===== src/rtl/lsu_unit_pkg.sv =====
// Shared types and constants for the load/store unit.
package lsu_unit_pkg;

    typedef enum logic [1:0] {
        IDLE,
        REQ,
        WAIT
    } lsu_fsm_t;

    typedef enum logic [1:0] {
        OP_NONE,
        OP_LOAD,
        OP_STORE
    } lsu_op_typ_t;

    typedef enum logic [2:0] {
        LSU_B,
        LSU_H,
        LSU_W,
        LSU_BU,
        LSU_HU
    } lsu_width_t;

    localparam logic [3:0] CAUSE_LD_MISALIGNED   = 4'd4;
    localparam logic [3:0] CAUSE_LD_ACCESS_FAULT = 4'd5;
    localparam logic [3:0] CAUSE_ST_MISALIGNED   = 4'd6;
    localparam logic [3:0] CAUSE_ST_ACCESS_FAULT = 4'd7;

    // Op as presented by the execute stage.
    typedef struct packed {
        lsu_op_typ_t op_typ;
        lsu_width_t  width;
        logic [31:0] addr;
        logic [31:0] wdata;
    } s_lsu_op;

    typedef struct packed {
        logic [3:0]  cause;
        logic [31:0] mtval;
    } s_trap_info;

    // Op captured in IDLE; store lanes/strobes are already formatted.
    typedef struct packed {
        logic        we;
        lsu_width_t  width;
        logic [31:0] addr;
        logic [4:0]  rd;
        logic [3:0]  wstrb;
        logic [31:0] wdata;
    } s_lsu_req_t;

endpackage


===== src/rtl/lsu_data_align.sv =====
// Byte-lane handling: store strobes/replication, load lane select and
// extension, and misalignment detection.
module lsu_data_align
    import lsu_unit_pkg::*;
(
    input  lsu_width_t  width,
    input  logic [1:0]  addr_lo,
    input  logic [31:0] wdata,
    input  logic [31:0] rdata,
    output logic [3:0]  wstrb,
    output logic [31:0] wdata_lane,
    output logic [31:0] rdata_ext,
    output logic        misaligned
);

    logic [31:0] rdata_shift;

    // Decode lanes and extension for the selected access width.
    always_comb begin
        rdata_shift = rdata >> {addr_lo, 3'b000};
        wstrb       = 4'b0001 << addr_lo;
        wdata_lane  = {4{wdata[7:0]}};
        rdata_ext   = rdata;
        misaligned  = 1'b0;
        case (width)
            LSU_B: begin
                rdata_ext = {{24{rdata_shift[7]}}, rdata_shift[7:0]};
            end
            LSU_BU: begin
                rdata_ext = {24'h000000, rdata_shift[7:0]};
            end
            LSU_H: begin
                wstrb      = 4'b0011 << addr_lo;
                wdata_lane = {2{wdata[15:0]}};
                rdata_ext  = {{16{rdata_shift[15]}}, rdata_shift[15:0]};
                misaligned = addr_lo[0];
            end
            LSU_HU: begin
                wstrb      = 4'b0011 << addr_lo;
                wdata_lane = {2{wdata[15:0]}};
                rdata_ext  = {16'h0000, rdata_shift[15:0]};
                misaligned = addr_lo[0];
            end
            LSU_W: begin
                wstrb      = 4'b1111;
                wdata_lane = wdata;
                rdata_ext  = rdata;
                misaligned = |addr_lo;
            end
            default: begin
                misaligned = 1'b0;
            end
        endcase
    end

endmodule


===== src/rtl/lsu_unit.sv =====
// Load/store unit: one op at a time on a single-outstanding req/rsp bus,
// backpressuring execute until the op completes.
module lsu_unit
    import lsu_unit_pkg::*;
#(
    parameter int ADDR_W      = 32,
    parameter int DATA_W      = 32,
    parameter int BUS_TIMEOUT = 256
) (
    input  logic              clk,
    input  logic              rst,
    input  s_lsu_op           lsu_i,
    input  logic [4:0]        rd_addr_i,
    output logic              lsu_bp_o,
    output logic              req_valid_o,
    input  logic              req_ready_i,
    output logic [ADDR_W-1:0] req_addr_o,
    output logic              req_we_o,
    output logic [DATA_W-1:0] req_wdata_o,
    output logic [3:0]        req_wstrb_o,
    input  logic              rsp_valid_i,
    input  logic [DATA_W-1:0] rsp_data_i,
    input  logic              rsp_err_i,
    output logic              ld_valid_o,
    output logic [4:0]        ld_rd_addr_o,
    output logic [31:0]       ld_data_o,
    output logic              trap_o,
    output s_trap_info        trap_info_o
);

    // A zero timeout still needs a legal 1-bit counter.
    localparam int          CW      = (BUS_TIMEOUT > 0) ? $clog2(BUS_TIMEOUT + 1) : 1;
    localparam logic [CW-1:0] TMO_MAX = CW'(BUS_TIMEOUT);

    lsu_fsm_t   state;
    lsu_fsm_t   state_nxt;
    s_lsu_req_t cap;
    logic [CW-1:0] tmo_cnt;

    lsu_width_t  sel_width;
    logic [1:0]  sel_addr_lo;
    logic [3:0]  al_wstrb;
    logic [31:0] al_wdata;
    logic [31:0] al_rdata;
    logic        al_misaligned;

    logic op_valid;
    logic op_ok;
    logic op_bad;
    logic timeout;

    // The aligner sees the incoming op in IDLE and the captured op otherwise.
    assign sel_width   = (state == IDLE) ? lsu_i.width     : cap.width;
    assign sel_addr_lo = (state == IDLE) ? lsu_i.addr[1:0] : cap.addr[1:0];

    lsu_data_align u_align (
        .width      (sel_width),
        .addr_lo    (sel_addr_lo),
        .wdata      (lsu_i.wdata),
        .rdata      (rsp_data_i[31:0]),
        .wstrb      (al_wstrb),
        .wdata_lane (al_wdata),
        .rdata_ext  (al_rdata),
        .misaligned (al_misaligned)
    );

    assign op_valid = (lsu_i.op_typ == OP_LOAD) || (lsu_i.op_typ == OP_STORE);
    assign op_ok    = (state == IDLE) && op_valid && !al_misaligned;
    assign op_bad   = (state == IDLE) && op_valid && al_misaligned;
    assign timeout  = (BUS_TIMEOUT != 0) && (state == WAIT) && (tmo_cnt == TMO_MAX);

    // State register.
    always_ff @(posedge clk) begin
        if (!rst) state <= IDLE;
        else      state <= state_nxt;
    end

    // Next state, bus request and backpressure; bp drops in the completing
    // cycle (response or timeout) so execute advances exactly once.
    always_comb begin
        state_nxt   = state;
        lsu_bp_o    = 1'b0;
        req_valid_o = 1'b0;
        req_addr_o  = '0;
        req_we_o    = 1'b0;
        req_wdata_o = '0;
        req_wstrb_o = 4'b0000;
        case (state)
            IDLE: begin
                if (op_ok) begin
                    lsu_bp_o  = 1'b1;
                    state_nxt = REQ;
                end
            end
            REQ: begin
                lsu_bp_o    = 1'b1;
                req_valid_o = 1'b1;
                req_addr_o  = ADDR_W'({cap.addr[31:2], 2'b00});
                req_we_o    = cap.we;
                req_wdata_o = DATA_W'(cap.wdata);
                req_wstrb_o = cap.wstrb;
                if (req_ready_i) state_nxt = WAIT;
            end
            WAIT: begin
                if (rsp_valid_i || timeout) state_nxt = IDLE;
                else                         lsu_bp_o  = 1'b1;
            end
            default: state_nxt = IDLE;
        endcase
    end

    // Capture the accepted op; pure data, qualified by the FSM.
    always_ff @(posedge clk) begin
        if (op_ok) begin
            cap.we    <= (lsu_i.op_typ == OP_STORE);
            cap.width <= lsu_i.width;
            cap.addr  <= lsu_i.addr;
            cap.rd    <= rd_addr_i;
            cap.wstrb <= al_wstrb;
            cap.wdata <= al_wdata;
        end
    end

    // Bus timeout counter: cleared on request accept, saturating in WAIT.
    always_ff @(posedge clk) begin
        if (!rst) begin
            tmo_cnt <= '0;
        end else if (state == REQ && req_ready_i) begin
            tmo_cnt <= '0;
        end else if (state == WAIT && tmo_cnt != TMO_MAX) begin
            tmo_cnt <= tmo_cnt + 1'b1;
        end
    end

    // Registered writeback and trap pulses.
    always_ff @(posedge clk) begin
        if (!rst) begin
            ld_valid_o   <= 1'b0;
            ld_rd_addr_o <= 5'd0;
            ld_data_o    <= 32'd0;
            trap_o       <= 1'b0;
            trap_info_o  <= '0;
        end else begin
            ld_valid_o <= 1'b0;
            trap_o     <= 1'b0;
            if (op_bad) begin
                trap_o            <= 1'b1;
                trap_info_o.cause <= (lsu_i.op_typ == OP_STORE) ? CAUSE_ST_MISALIGNED
                                                                : CAUSE_LD_MISALIGNED;
                trap_info_o.mtval <= lsu_i.addr;
            end else if (state == WAIT && (rsp_valid_i ? rsp_err_i : timeout)) begin
                trap_o            <= 1'b1;
                trap_info_o.cause <= cap.we ? CAUSE_ST_ACCESS_FAULT : CAUSE_LD_ACCESS_FAULT;
                trap_info_o.mtval <= cap.addr;
            end else if (state == WAIT && rsp_valid_i && !cap.we) begin
                ld_valid_o   <= 1'b1;
                ld_rd_addr_o <= cap.rd;
                ld_data_o    <= al_rdata;
            end
        end
    end

endmodule


===== config.mk =====
export PLATFORM = ihp-sg13g2
export DESIGN_NAME = lsu_unit
export DESIGN_NICKNAME = d
export VERILOG_FILES = /design/src/rtl/lsu_unit_pkg.sv /design/src/rtl/lsu_data_align.sv /design/src/rtl/lsu_unit.sv
export SDC_FILE = /design/constraint.sdc
export NUM_CORES = 1
export LEC_CHECK = 0
export ABC_CLOCK_PERIOD_IN_PS = 2180
export BUFFER_PORTS_ARGS = -buffer_cell sg13g2_buf_2
export CORE_UTILIZATION = 58
export CTS_CLUSTER_SIZE = 5
export DETAILED_ROUTE_END_ITERATION = 8
export PLACE_DENSITY = 0.88
export SKIP_CTS_REPAIR_TIMING = 1
export SLEW_MARGIN = 20
export SYNTH_ARGS = -nofsm -noshare
export SYNTH_HDL_FRONTEND = slang
export SYNTH_SLANG_ARGS = --single-unit

===== constraint.sdc =====
create_clock -name clk -period 2.18 [get_ports clk]
set_input_delay 0.436 -clock clk [delete_from_list [all_inputs] [get_ports clk]]
set_output_delay 0.436 -clock clk [all_outputs]
set_load 0.01 [all_outputs]

# Yosys cells after proc, flatten, opt, wreduce, memory -nomap -nowiden
# Cells that the tools add are included.
# Widths: inputs -> output; s select.
[word_totals] reg_bits=163 input_bits=111 out_inout_bits=146 elab_cells=82
[op_classes] addsub=1 eq_ne=13 n_shift=3 mux=26 bitwise_logic=3 reduce_logical=22
[ops] cell="$pmux 32 s4" count=1
[ops] cell="$mux 36" count=2
[ops] cell="$mux 32" count=2
[ops] cell="$pmux 32 s2" count=1
[ops] cell="$shr 32x5->16" count=1
[ops] cell="$mux 2" count=6
[ops] cell="$add 9x1->9 const B" count=1
[ops] cell="$eq 9x9->1 const B" count=1
[ops] cell="$logic_and 1x1->1" count=9
[ops] cell="$ne 9x9->1 const B" count=1
[ops] cell="$mux 1" count=8
[ops] cell="$pmux 4 s2" count=1
[ops] cell="$eq 3x2->1 const B" count=2
[ops] cell="$pmux 2 s3" count=1
[ops] cell="$reduce_and 3->1" count=2
[ops] cell="$reduce_or 2->1" count=3
[ops] cell="$eq 2x1->1 const B" count=2
[ops] cell="$eq 2x2->1 const B" count=2
[ops] cell="$mux 4" count=1
[ops] cell="$ne 2x2->1 const B" count=2
[ops] cell="$shl 1x2->4 const A" count=1
[ops] cell="$shl 2x2->4 const A" count=1
[ops] cell="$eq 3x1->1 const B" count=1
[ops] cell="$eq 3x3->1 const B" count=1
[ops] cell="other kinds (11)" count=15

# Longest topological paths before layout
# Gate-level depths: netlist (run 1).
[logic_depth] word_depth=9 mapped_depth=11 depth_no_buf=6

# Hierarchy
# From an unflattened synthesis (run 1), not the netlist that was laid out.
[unflattened] cells_unflattened=916 hier_area_um2=16829.4
[modules_own_cells] mod="lsu_unit" n_inst=1 cells_per_inst=638 area_each_um2=13785.8 seq_area_each_um2=7936.2
[modules_own_cells] mod="lsu_data_align" n_inst=1 cells_per_inst=278 area_each_um2=3043.6 seq_area_each_um2=0.0

# Least setup slack after synthesis (run 1)
# OpenSTA, ideal clock, no wires.
[synth_timing] kind="input to output" from="input port lsu_i[66] (netlist bit)" to="output port lsu_bp_o" arrival_ns=1.314 required_ns=1.744 slack_ns=0.430 cell_stages=9 n_path_buf=4 path_cell_list="buf_2 xnor2_1 nor3_1 o21ai_1 a21oi_2 buf_8 buf_8 buf_8 nand3b_1"
[synth_via] elab_chain_len=8 elab_cells_between_ends=10 classes_between="eq/ne (3); mux (4); reduce/logical (3)"
[synth_lines] element="start, declared" line="lsu_unit.sv:12" text="input s_lsu_op lsu_i,"
[synth_lines] element="$mux 3 (*)" line="lsu_unit.sv:53" text="assign sel_width = (state == IDLE) ? lsu_i.width : cap.width;"
[synth_lines] element="$eq 3x1->1 / $eq 3x3->1 (equally long branches)" line="lsu_data_align.sv:25" text="case (width)"
[synth_lines] element="$reduce_or 2->1 (no line)"
[synth_lines] element="$pmux 1 s2 (*)" line="lsu_data_align.sv:25"
[synth_lines] element="$logic_not 1->1 (*)" line="lsu_unit.sv:68" text="assign op_ok = (state == IDLE) && op_valid && !al_misaligned;"
[synth_lines] element="$logic_and 1x1->1 (*)" line="lsu_unit.sv:68"
[synth_lines] element="$mux 1 (*)" line="lsu_unit.sv:90" text="if (op_ok) begin"
[synth_lines] element="$pmux 1 s3 (*)" line="lsu_unit.sv:88" text="case (state)"
[synth_lines] element="end, declared" line="lsu_unit.sv:14" text="output logic lsu_bp_o,"
# Mark *: on every way between the ends. The rest lies on a longest branch, timed or not.

# Worst setup path after layout (run 1)
[layout_timing] from="register state[1]" to="output port lsu_bp_o"
[layout_via] elab_chain_len=9 elab_cells_between_ends=19 classes_between="eq/ne (5); mux (6); reduce/logical (8)"
[layout_lines] element="start, declared" line="lsu_unit.sv:35" text="lsu_fsm_t state;"
[layout_lines] element="start signal, assigned" line="lsu_unit.sv:75" text="else state <= state_nxt;"
[layout_lines] element="$logic_not 2->1"
[layout_lines] element="$mux 3" line="lsu_unit.sv:53"
[layout_lines] element="$eq 3x1->1 / $eq 3x3->1 (equally long branches)" line="lsu_data_align.sv:25"
[layout_lines] element="$reduce_or 2->1 (no line)"
[layout_lines] element="$pmux 1 s2" line="lsu_data_align.sv:25"
[layout_lines] element="$logic_not 1->1" line="lsu_unit.sv:68"
[layout_lines] element="$logic_and 1x1->1" line="lsu_unit.sv:68"
[layout_lines] element="$mux 1" line="lsu_unit.sv:90"
[layout_lines] element="$pmux 1 s3 (*)" line="lsu_unit.sv:88"
# Marks and branches as above.

==> flow_summary.toml, run 1 <==
[min_path]
min_from = "rd_addr_i[1]"
hold_class = "in2reg"

[sta]
fin_tns_setup_ps = 0
min_period_over_period = 0.9067
tightestPinTransition_ps = 481.4
slew_viol_final = 0
finalClockSkew_ps = 6.746
hold_viol_final = 0
rsz0062_at_grt = "false"
max_freq_mhz = 505.9
relSlewSlack = 0.8080
drv_fanout = 1
finalCriticalPeriod_ps = 1977
finalSetupViolations = 0

[cts]
cts.clk_slew.worst_paths_ps = 30
clk_latency_ps = 370
htreeDepth = 5
clock_path_buffers = 3
cts_tree = "built"
cts_made_buffers = 49
clock-sinks = 162
clock-root-buffer = "buf_8"

[worst_setup_path]
r2r_start = "state[1]$_SDFFE_PN0P_"
end_kind = "output port"
cp-start-kind = "register"
critPathMaxFanout = 8
r2r-end = "cap[24]$_DFFE_PP_"
reg2reg_depth = 9
startpoint = "state[1]$_SDFFE_PN0P_"
worst-r2r-setup-slack_ps = 260
crit_end = "lsu_bp_o"
worstSetupPathType = "reg2out"
arrival_ps = 1540
required_ps = 1740

[power_and_ir_drop]
ir_drop_mv = 10.23
power_density_nw_per_um2 = 547.9
power_leakage_nw = 556.2

[drt]
vias_per_cell = 5.732
drc = 0
drt-initial-drc-count = 398
via_count = 7836
antenna_left = 0
wl_per_cell_um = 26.99
dr.pass1.iters = 5
wl_mm = 36.90

[yosys]
synth_common_cells = "dfrbpq_1, o21ai_1, and2_1"
synth.top_cell.area_share = 0.4925
synth_compound_area_frac = 0.1502
syn_area_um2 = 16110
yosys-mux-area-fraction = 0.1051
ys_ff_latch = 162
syn_inst = 878
yosysWarnings = 1
yosysTopAreaCell = "dfrbpq_1"
yosysUniqueCellTypes = 39
avgSynthCellArea_um2 = 18.35
synth_xor_area_frac = 0.01081
synth_comb_area_leader = "simple AND/OR/NAND/NOR gates"
synth_simple_gate_area_share = 0.1587
netlist_top_cells_area = "dfrbpq_1, mux2_1, o21ai_1"
synthMostInstantiatedCell = "dfrbpq_1"
synthFlopType = "dfrbpq_1"
ys_seq_area_frac = 0.4925

[global_routing]
antenna_found_initial = 0
grt_use_total = 0.1198
first_global_vias = 7977
grt_pass1_wl_mm = 56.34
overflow = 0
grt_max_degree = 17

[floorplanning]
die-area_um2 = 40670
io_pins = 257
n_tap_cell = 0
rows = 43
die_y_um = 201.7
core_area_um2 = 26990
die_w_um = 201.7
initial_core_util = 0.5969

[status]
status = "finished, violations left"
violations = "max-fanout violations"

[layout]
syn_to_final_growth_pct = 28.79
utilization = 0.7688
drive_above_1_share = 0.2831
finalNetCount = 1478
antenna_cells = 0

[placed_design]
io_buffers = 253
dpl.hpwl_mm = 29.58
gp_congestion = 0.6044

[flow_run]
drv_cap = 0
-- cells by family (layout without fill, tap and decap cells) --
logic type	Yosys count	count (layout)
AOI/OAI and AO/OA	230	230
xor gates and xnor gates	12	12
buffers and inverters	95	421
DFF	162	162
muxes	91	91
other	2	165
and+or+nand+nor	286	286
-- how the worst min path moves through the flow --
stage | endpoint | slack, ps | cells past startpoint
floorplan | cap[34]$_SDFFCE_PP1P_ | 260 | 2
global placement | ld_data_o[2]$_SDFFE_PN0P_ | 280 | 2
detailed placement | ld_data_o[1]$_SDFFE_PN0P_ | 280 | 2
CTS | cap[37]$_DFFE_PP_ | 230 | 2
global route | cap[37]$_DFFE_PP_ | 230 | 2
finish | cap[37]$_DFFE_PP_ | 260 | 2
-- per-layer routing --
metal,up-vias,part of all wire,wire (um),track usage
Metal1,3973,-,-,-
Metal2,3593,0.52,19230,0.3077
Metal3,270,0.44,16090,0.1831
Metal4,0,0.043,1588,0.002496
Metal5,-,0,0,0
-- flip-flops by register name, indices dropped and copies added, names as in the netlist --
name,flops
state,2
trap_o,1
ld_rd_addr_o,5
ld_valid_o,1
ld_data_o,32
trap_info_o,35
tmo_cnt,9
cap,77
-- critical path, stage by stage (launching register included) --
cell,delay (ps)
dfrbpq_1,220
nor2_2,190
mux2_1,230
o21ai_1,130
a21oi_2,120
nand3b_1,150
buf_2,120
-- report_power, final --
group / switching [mW] / total [mW] / internal, mW
combinational: 1.28 / 2.66 / 1.37
clock: 0.969 / 3.15 / 2.18
sequential: 0.392 / 5.57 / 5.18
-- cells in the final DEF, fill, tap and decap left out, drive strengths merged, types with 11 or more instances in the layout --
cell | synthesis | final
buf | 80 | 404
dfrbpq | 162 | 162
tiehi | 1 | 162
o21ai | 126 | 126
mux2 | 90 | 90
and2 | 86 | 86
nor2 | 67 | 67
a21oi | 57 | 57
nand2b | 37 | 37
nand2 | 29 | 29
a22oi | 23 | 23
nand3 | 19 | 19
inv | 15 | 17
a21o | 13 | 13
nor2b | 12 | 12
a221oi | 11 | 11
-- area by class of cell --
| type | count | area, um2 |
|---|---|---|
| clock buffers | 49 | 1504 |
| multi-input cells | 619 | 6844 |
| tie cells | 165 | 1198 |
| repair buffers | 355 | 3179 |
| inverters | 15 | 81.65 |
| clock inverters | 2 | 10.89 |
| fillers | 1141 | 6242 |
| flip-flops and latches | 162 | 7936 |
-- stage by stage --
| step | cells | power, mW | cell area (um2) | worst slack, ps | hold WS (ps) |
|---|---|---|---|---|---|
| 2_1_floorplan | 1041 | 7.552 | 17300 | 429.7 | 260.2 |
| 3_5_place_dp | 1316 | 8.227 | 19240 | 202.7 | 281.7 |
| 3_3_place_gp | 1316 | 8.135 | 19240 | 236.1 | 275.4 |
| 6_report | 1367 | 11.37 | 20750 | 203.5 | 261.0 |
| 4_1_cts | 1367 | 11.38 | 20750 | 204.0 | 234.7 |
| 5_1_grt | 1367 | 11.83 | 20750 | 73.03 | 228.1 |
(Power assumes the default switching activity.)
==> inputs of run 2 (changes only) <==
--- a/config.mk
+++ b/config.mk
@@ -7,6 +7,7 @@
 export LEC_CHECK = 0
 export ABC_CLOCK_PERIOD_IN_PS = 2180
 export BUFFER_PORTS_ARGS = -buffer_cell sg13g2_buf_2
+export CORE_MARGIN = 35
 export CORE_UTILIZATION = 58
 export CTS_CLUSTER_SIZE = 5
 export DETAILED_ROUTE_END_ITERATION = 8
==> flow_summary.toml, run 2 (synthesized netlist as in run 1, its figures left out) <==
[floorplanning]
die-area_um2 = 56020
initial_core_util = 0.5952
core_area_um2 = 27070
die_y_um = 236.7
n_tap_cell = 0
die_w_um = 236.7
rows = 43
io_pins = 257

[layout]
final_common_cell = "buf_2"
stdcell_count = 1360
drive_above_1_share = 0.2706
final_cell_mix = "buf_2, dfrbpq_1, tiehi, o21ai_1, buf_1"
antenna_cells = 0
ff_latch_area_um2 = 7936
final.fill_count = 1154
syn_to_final_growth_pct = 27.70
largestRegisters = "cap: 77 flops, trap_info_o: 35 flops, ld_data_o: 32 flops"
stdcell_area_um2 = 20580
finalNetCount = 1471
largest-register = "cap"
largest_reg_flops = 77
utilization = 0.7601
multi_input_area_um2 = 6844

[power_and_ir_drop]
pwr-share-clk = 0.277
power_leakage_nw = 569.1
p_switching_mw = 2.641
power_density_nw_per_um2 = 550.4
ir_drop_mv = 9.752
power.internal_mw = 8.685
pwr-share-seq = 0.492
p_sw_frac = 0.2332
power_frac_comb = 0.231

[drt]
wl_metal4_mm = 1.159
vias_per_cell = 5.655
antenna_left = 0
wl_mm = 40.82
wl_per_cell_um = 30.02
drc = 0
drt-initial-drc-count = 455
wl_metal2_mm = 21.00
metal3_length_mm = 18.59
via_count = 7691
dr.pass1.iters = 4

[sta]
finalClockSkew_ps = 5.333
rsz0062_at_grt = "false"
min_period_over_period = 0.9353
relSlewSlack = 0.8616
finalSetupViolations = 0
hold_viol_final = 0
finalCriticalPeriod_ps = 2039
max_freq_mhz = 490.5
drv_fanout = 1
slew_viol_final = 0
fin_tns_setup_ps = 0
tightestPinTransition_ps = 347.1
hold_slack_ps = 258.5

[worst_setup_path]
required_ps = 1740
max_stage_delay_ps = 310
worstSetupPathType = "reg2out"
crit_buf_inv = 3
cp-start-kind = "register"
crit_family = "buffers and inverters"
cp_common_cell = "buf_2"
end_kind = "output port"
slowest_stage = "nor2b_1"
critPathMaxFanout = 8
arrival_ps = 1600
crit_chain = "nor2b_1 > buf_2 > buf_1 > and2_1 > buf_2"

[cts]
cts_tree = "built"
clock_path_buffers = 3
clock-root-buffer = "buf_8"
cts_made_buffers = 49
clk_latency_ps = 370
cts.clk_slew.worst_paths_ps = 30
clock-sinks = 162
htreeDepth = 5

[global_routing]
grt_pass1_wl_mm = 58.48
grt_use_total = 0.09428
first_global_vias = 7742
grt_use_metal4 = 0.001482
grt.busiest_layer = "Metal2"
grtUsagemetal3 = 0.1515
antenna_found_initial = 0
overflow = 0
metal2_usage = 0.2326
grt_max_degree = 17

[status]
status = "finished, violations left"
violations = "max-fanout violations"

[placed_design]
io_buffers = 253
dpl.hpwl_mm = 33.49
gp_congestion = 0.6030
place_inst = 1309
place_area_um2 = 19060

[flow_run]
drv_cap = 0

[min_path]
hold_class = "in2reg"
-- run 2: cell types whose count changed in the layout (fill, tap and decap cells not counted), sizes merged --
cell  before  now
buf      404  397
-- run 2: through the flow --
| step | worst slack (ps) | total power [mW] |
|---|---|---|
| 2_1_floorplan | 429.7 | 7.552 |
| 3_3_place_gp | 241.4 | 8.115 |
| 3_5_place_dp | 205.2 | 8.197 |
| 4_1_cts | 39.64 | 11.35 |
| 5_1_grt | 22.55 | 11.80 |
| 6_report | 141.1 | 11.33 |
-- run 2: path summary, 6_finish.rpt --
path	startpoint	end	slack, ps	cells after the start
worst max-delay path	state[0]$_SDFFE_PN0P_	req_addr_o[19]	140	5
worst min register to register	ld_data_o[2]$_SDFFE_PN0P_	ld_data_o[2]$_SDFFE_PN0P_	290	2
worst min-delay path	rd_addr_i[0]	cap[36]$_DFFE_PP_	260	2
worst max register to register	state[0]$_SDFFE_PN0P_	ld_data_o[26]$_SDFFE_PN0P_	380	8
-- run 2: layout make-up --
| type | count | area share |
|---|---|---|
| clock buffers | 49 | 0.07310 |
| clock inverters | 2 | 0.0005291 |
| inverters | 15 | 0.003968 |
| multi-input cells | 619 | 0.3326 |
| flip-flops and latches | 162 | 0.3857 |
| tie cells | 165 | 0.05820 |
| repair buffers | 348 | 0.1459 |
-- run 2: worst register-to-register path, stage delays in order, from the launching register on --
cell and delay (ps):
dfrbpq_1 210, nor2_2 150, buf_1 190, mux2_2 240, mux2_1 150, a221oi_1 170
or3_1 230, buf_1 210, o21ai_1 100
-- run 2: power by group through the flow --
stage | logic (mW) | registers (mW) | clock network, mW
after floorplan | 2.10 | 5.45 | 0
after global placement | 2.53 | 5.59 | 0
after detailed placement | 2.59 | 5.61 | 0
after CTS | 2.61 | 5.58 | 3.16
after global routing | 2.85 | 5.65 | 3.30
final | 2.62 | 5.57 | 3.14
-- run 2: routing by layer --
layer	share of wire	vias to the layer above
Metal1	-	3966
Metal2	0.51	3522
Metal3	0.46	191
Metal4	0.028	12
Metal5	0.0018	-
==> inputs of run 3 (changes only) <==
--- a/config.mk
+++ b/config.mk
@@ -5,12 +5,13 @@
 export SDC_FILE = /design/constraint.sdc
 export NUM_CORES = 1
 export LEC_CHECK = 0
-export ABC_CLOCK_PERIOD_IN_PS = 2180
+export ABC_CLOCK_PERIOD_IN_PS = 2600
 export BUFFER_PORTS_ARGS = -buffer_cell sg13g2_buf_2
 export CORE_MARGIN = 35
 export CORE_UTILIZATION = 58
 export CTS_CLUSTER_SIZE = 5
 export DETAILED_ROUTE_END_ITERATION = 8
+export GPL_TIMING_DRIVEN = 1
 export PLACE_DENSITY = 0.88
 export SKIP_CTS_REPAIR_TIMING = 1
 export SLEW_MARGIN = 20
==> constraint.sdc (replaced) <==
create_clock -name clk -period 2.6 [get_ports clk]
set_input_delay 0.52 -clock clk [delete_from_list [all_inputs] [get_ports clk]]
set_output_delay 0.52 -clock clk [all_outputs]
set_load 0.01 [all_outputs]
==> flow_summary.toml, run 3 (synthesized netlist as in run 1, its figures left out) <==
[worst_setup_path]
reg2reg_depth = 9
startpoint = "state[1]$_SDFFE_PN0P_"
cp-start-kind = "register"
arrival_ps = 1710
critPathMaxFanout = 7
r2r-end = "cap[5]$_DFFE_PP_"
crit_end = "lsu_bp_o"
worst-r2r-setup-slack_ps = 590
worstSetupPathType = "reg2out"
required_ps = 2080
r2r_start = "state[1]$_SDFFE_PN0P_"
end_kind = "output port"

[cts]
clock-sinks = 162
clock-root-buffer = "buf_8"
htreeDepth = 5
clock_path_buffers = 3
cts_tree = "built"
clk_latency_ps = 370
cts_made_buffers = 49
cts.clk_slew.worst_paths_ps = 30

[sta]
finalClockSkew_ps = 3.708
hold_viol_final = 0
rsz0062_at_grt = "false"
min_period_over_period = 0.8583
finalSetupViolations = 0
tightestPinTransition_ps = 460.8
relSlewSlack = 0.8162
slew_viol_final = 0
drv_fanout = 1
fin_tns_setup_ps = 0
finalCriticalPeriod_ps = 2231
max_freq_mhz = 448.1

[global_routing]
overflow = 0
antenna_found_initial = 0
first_global_vias = 7872
grt_use_total = 0.09510
grt_pass1_wl_mm = 59.36
grt_max_degree = 17

[min_path]
hold_class = "reg2reg"

[layout]
largest_reg_flops = 77
finalNetCount = 1468
largestRegisters = "cap: 77 flops, trap_info_o: 35 flops, ld_data_o: 32 flops"
multi_input_area_um2 = 6844
syn_to_final_growth_pct = 27.59
final.fill_count = 1157
final_common_cell = "buf_2"
utilization = 0.7594
drive_above_1_share = 0.2690
largest-register = "cap"
final_cell_mix = "buf_2, dfrbpq_1, tiehi, o21ai_1, buf_1"
ff_latch_area_um2 = 7936
antenna_cells = 0

[flow_run]
drv_cap = 0

[status]
status = "finished, violations left"
violations = "max-fanout violations"

[floorplanning]
initial_core_util = 0.5952
core_area_um2 = 27070
die_y_um = 236.7
die-area_um2 = 56020
rows = 43
die_w_um = 236.7
io_pins = 257
n_tap_cell = 0

[drt]
via_count = 7660
drc = 0
wl_metal2_mm = 20.50
drt-initial-drc-count = 375
vias_per_cell = 5.645
metal3_length_mm = 19.11
antenna_left = 0
wl_metal4_mm = 1.388
dr.pass1.iters = 5
wl_mm = 41.01
wl_per_cell_um = 30.22

[placed_design]
io_buffers = 253
gp_congestion = 0.6028
dpl.hpwl_mm = 33.51

[power_and_ir_drop]
power_density_nw_per_um2 = 462.1
ir_drop_mv = 9.562
power_leakage_nw = 567.3
## run 3: changes by cell type in the layout (fill, tap and decap cells not counted)
cell,previous run,this run
buf_2,259,256
buf_4,1,0
buf_8,33,34
## run 3: critical path, stage by stage (launching register included)
cell,delay (ps)
dfrbpq_1,210
nor2_2,130
buf_1,190
buf_1,190
nand2_2,140
a21oi_2,130
a21oi_2,140
nand3b_1,110
buf_2,110
## run 3: power breakdown
part / switching, mW / total [mW] / internal [mW]
registers: 0.316 / 4.66 / 4.34
clock network: 0.817 / 2.64 / 1.82
logic: 1.09 / 2.20 / 1.11
total: 2.23 / 9.50 / 7.27
## run 3: per-stage QoR
step | cell area (um2) | power (mW) | cells | setup slack (ps) | hold WS (ps)
floorplan | 17300 | 6.332 | 1041 | 681.7 | 260.2
global placement | 19040 | 6.801 | 1306 | 505.2 | 276.8
detailed placement | 19040 | 6.871 | 1306 | 440.9 | 284.9
CTS | 20560 | 9.535 | 1357 | 343.5 | 290.9
global route | 20560 | 9.908 | 1357 | 168.6 | 303.5
finish | 20560 | 9.501 | 1357 | 368.5 | 286.3
## run 3: worst min path at each step
stage / start / end / slack (ps) / depth (start not counted)
2_1_floorplan: cap[34]$_SDFFCE_PP1P_ / cap[34]$_SDFFCE_PP1P_ / 260 / 2
3_5_place_dp: cap[39]$_DFFE_PP_ / ld_rd_addr_o[3]$_SDFFE_PN0P_ / 280 / 2
3_3_place_gp: ld_data_o[5]$_SDFFE_PN0P_ / ld_data_o[5]$_SDFFE_PN0P_ / 280 / 2
6_report: ld_data_o[1]$_SDFFE_PN0P_ / ld_data_o[1]$_SDFFE_PN0P_ / 290 / 2
5_1_grt: ld_data_o[1]$_SDFFE_PN0P_ / ld_data_o[1]$_SDFFE_PN0P_ / 300 / 2
4_1_cts: cap[36]$_DFFE_PP_ / ld_rd_addr_o[0]$_SDFFE_PN0P_ / 290 / 2
## run 3: cell type report
type	count	area share
clock buffer	49	0.07316
tie	165	0.05825
multi-input combinational	619	0.3329
timing repair buffer	345	0.1452
sequential	162	0.3860
clock inverter	2	0.0005295
inverter	15	0.003971
## run 3: per-layer routing
metal	GRT usage	share of wire	up-vias
Metal3	0.1579	0.47	218
Metal1	-	-	3953
Metal4	0.001482	0.034	2
Metal2	0.2281	0.50	3487
Metal5	0	0.00029	-
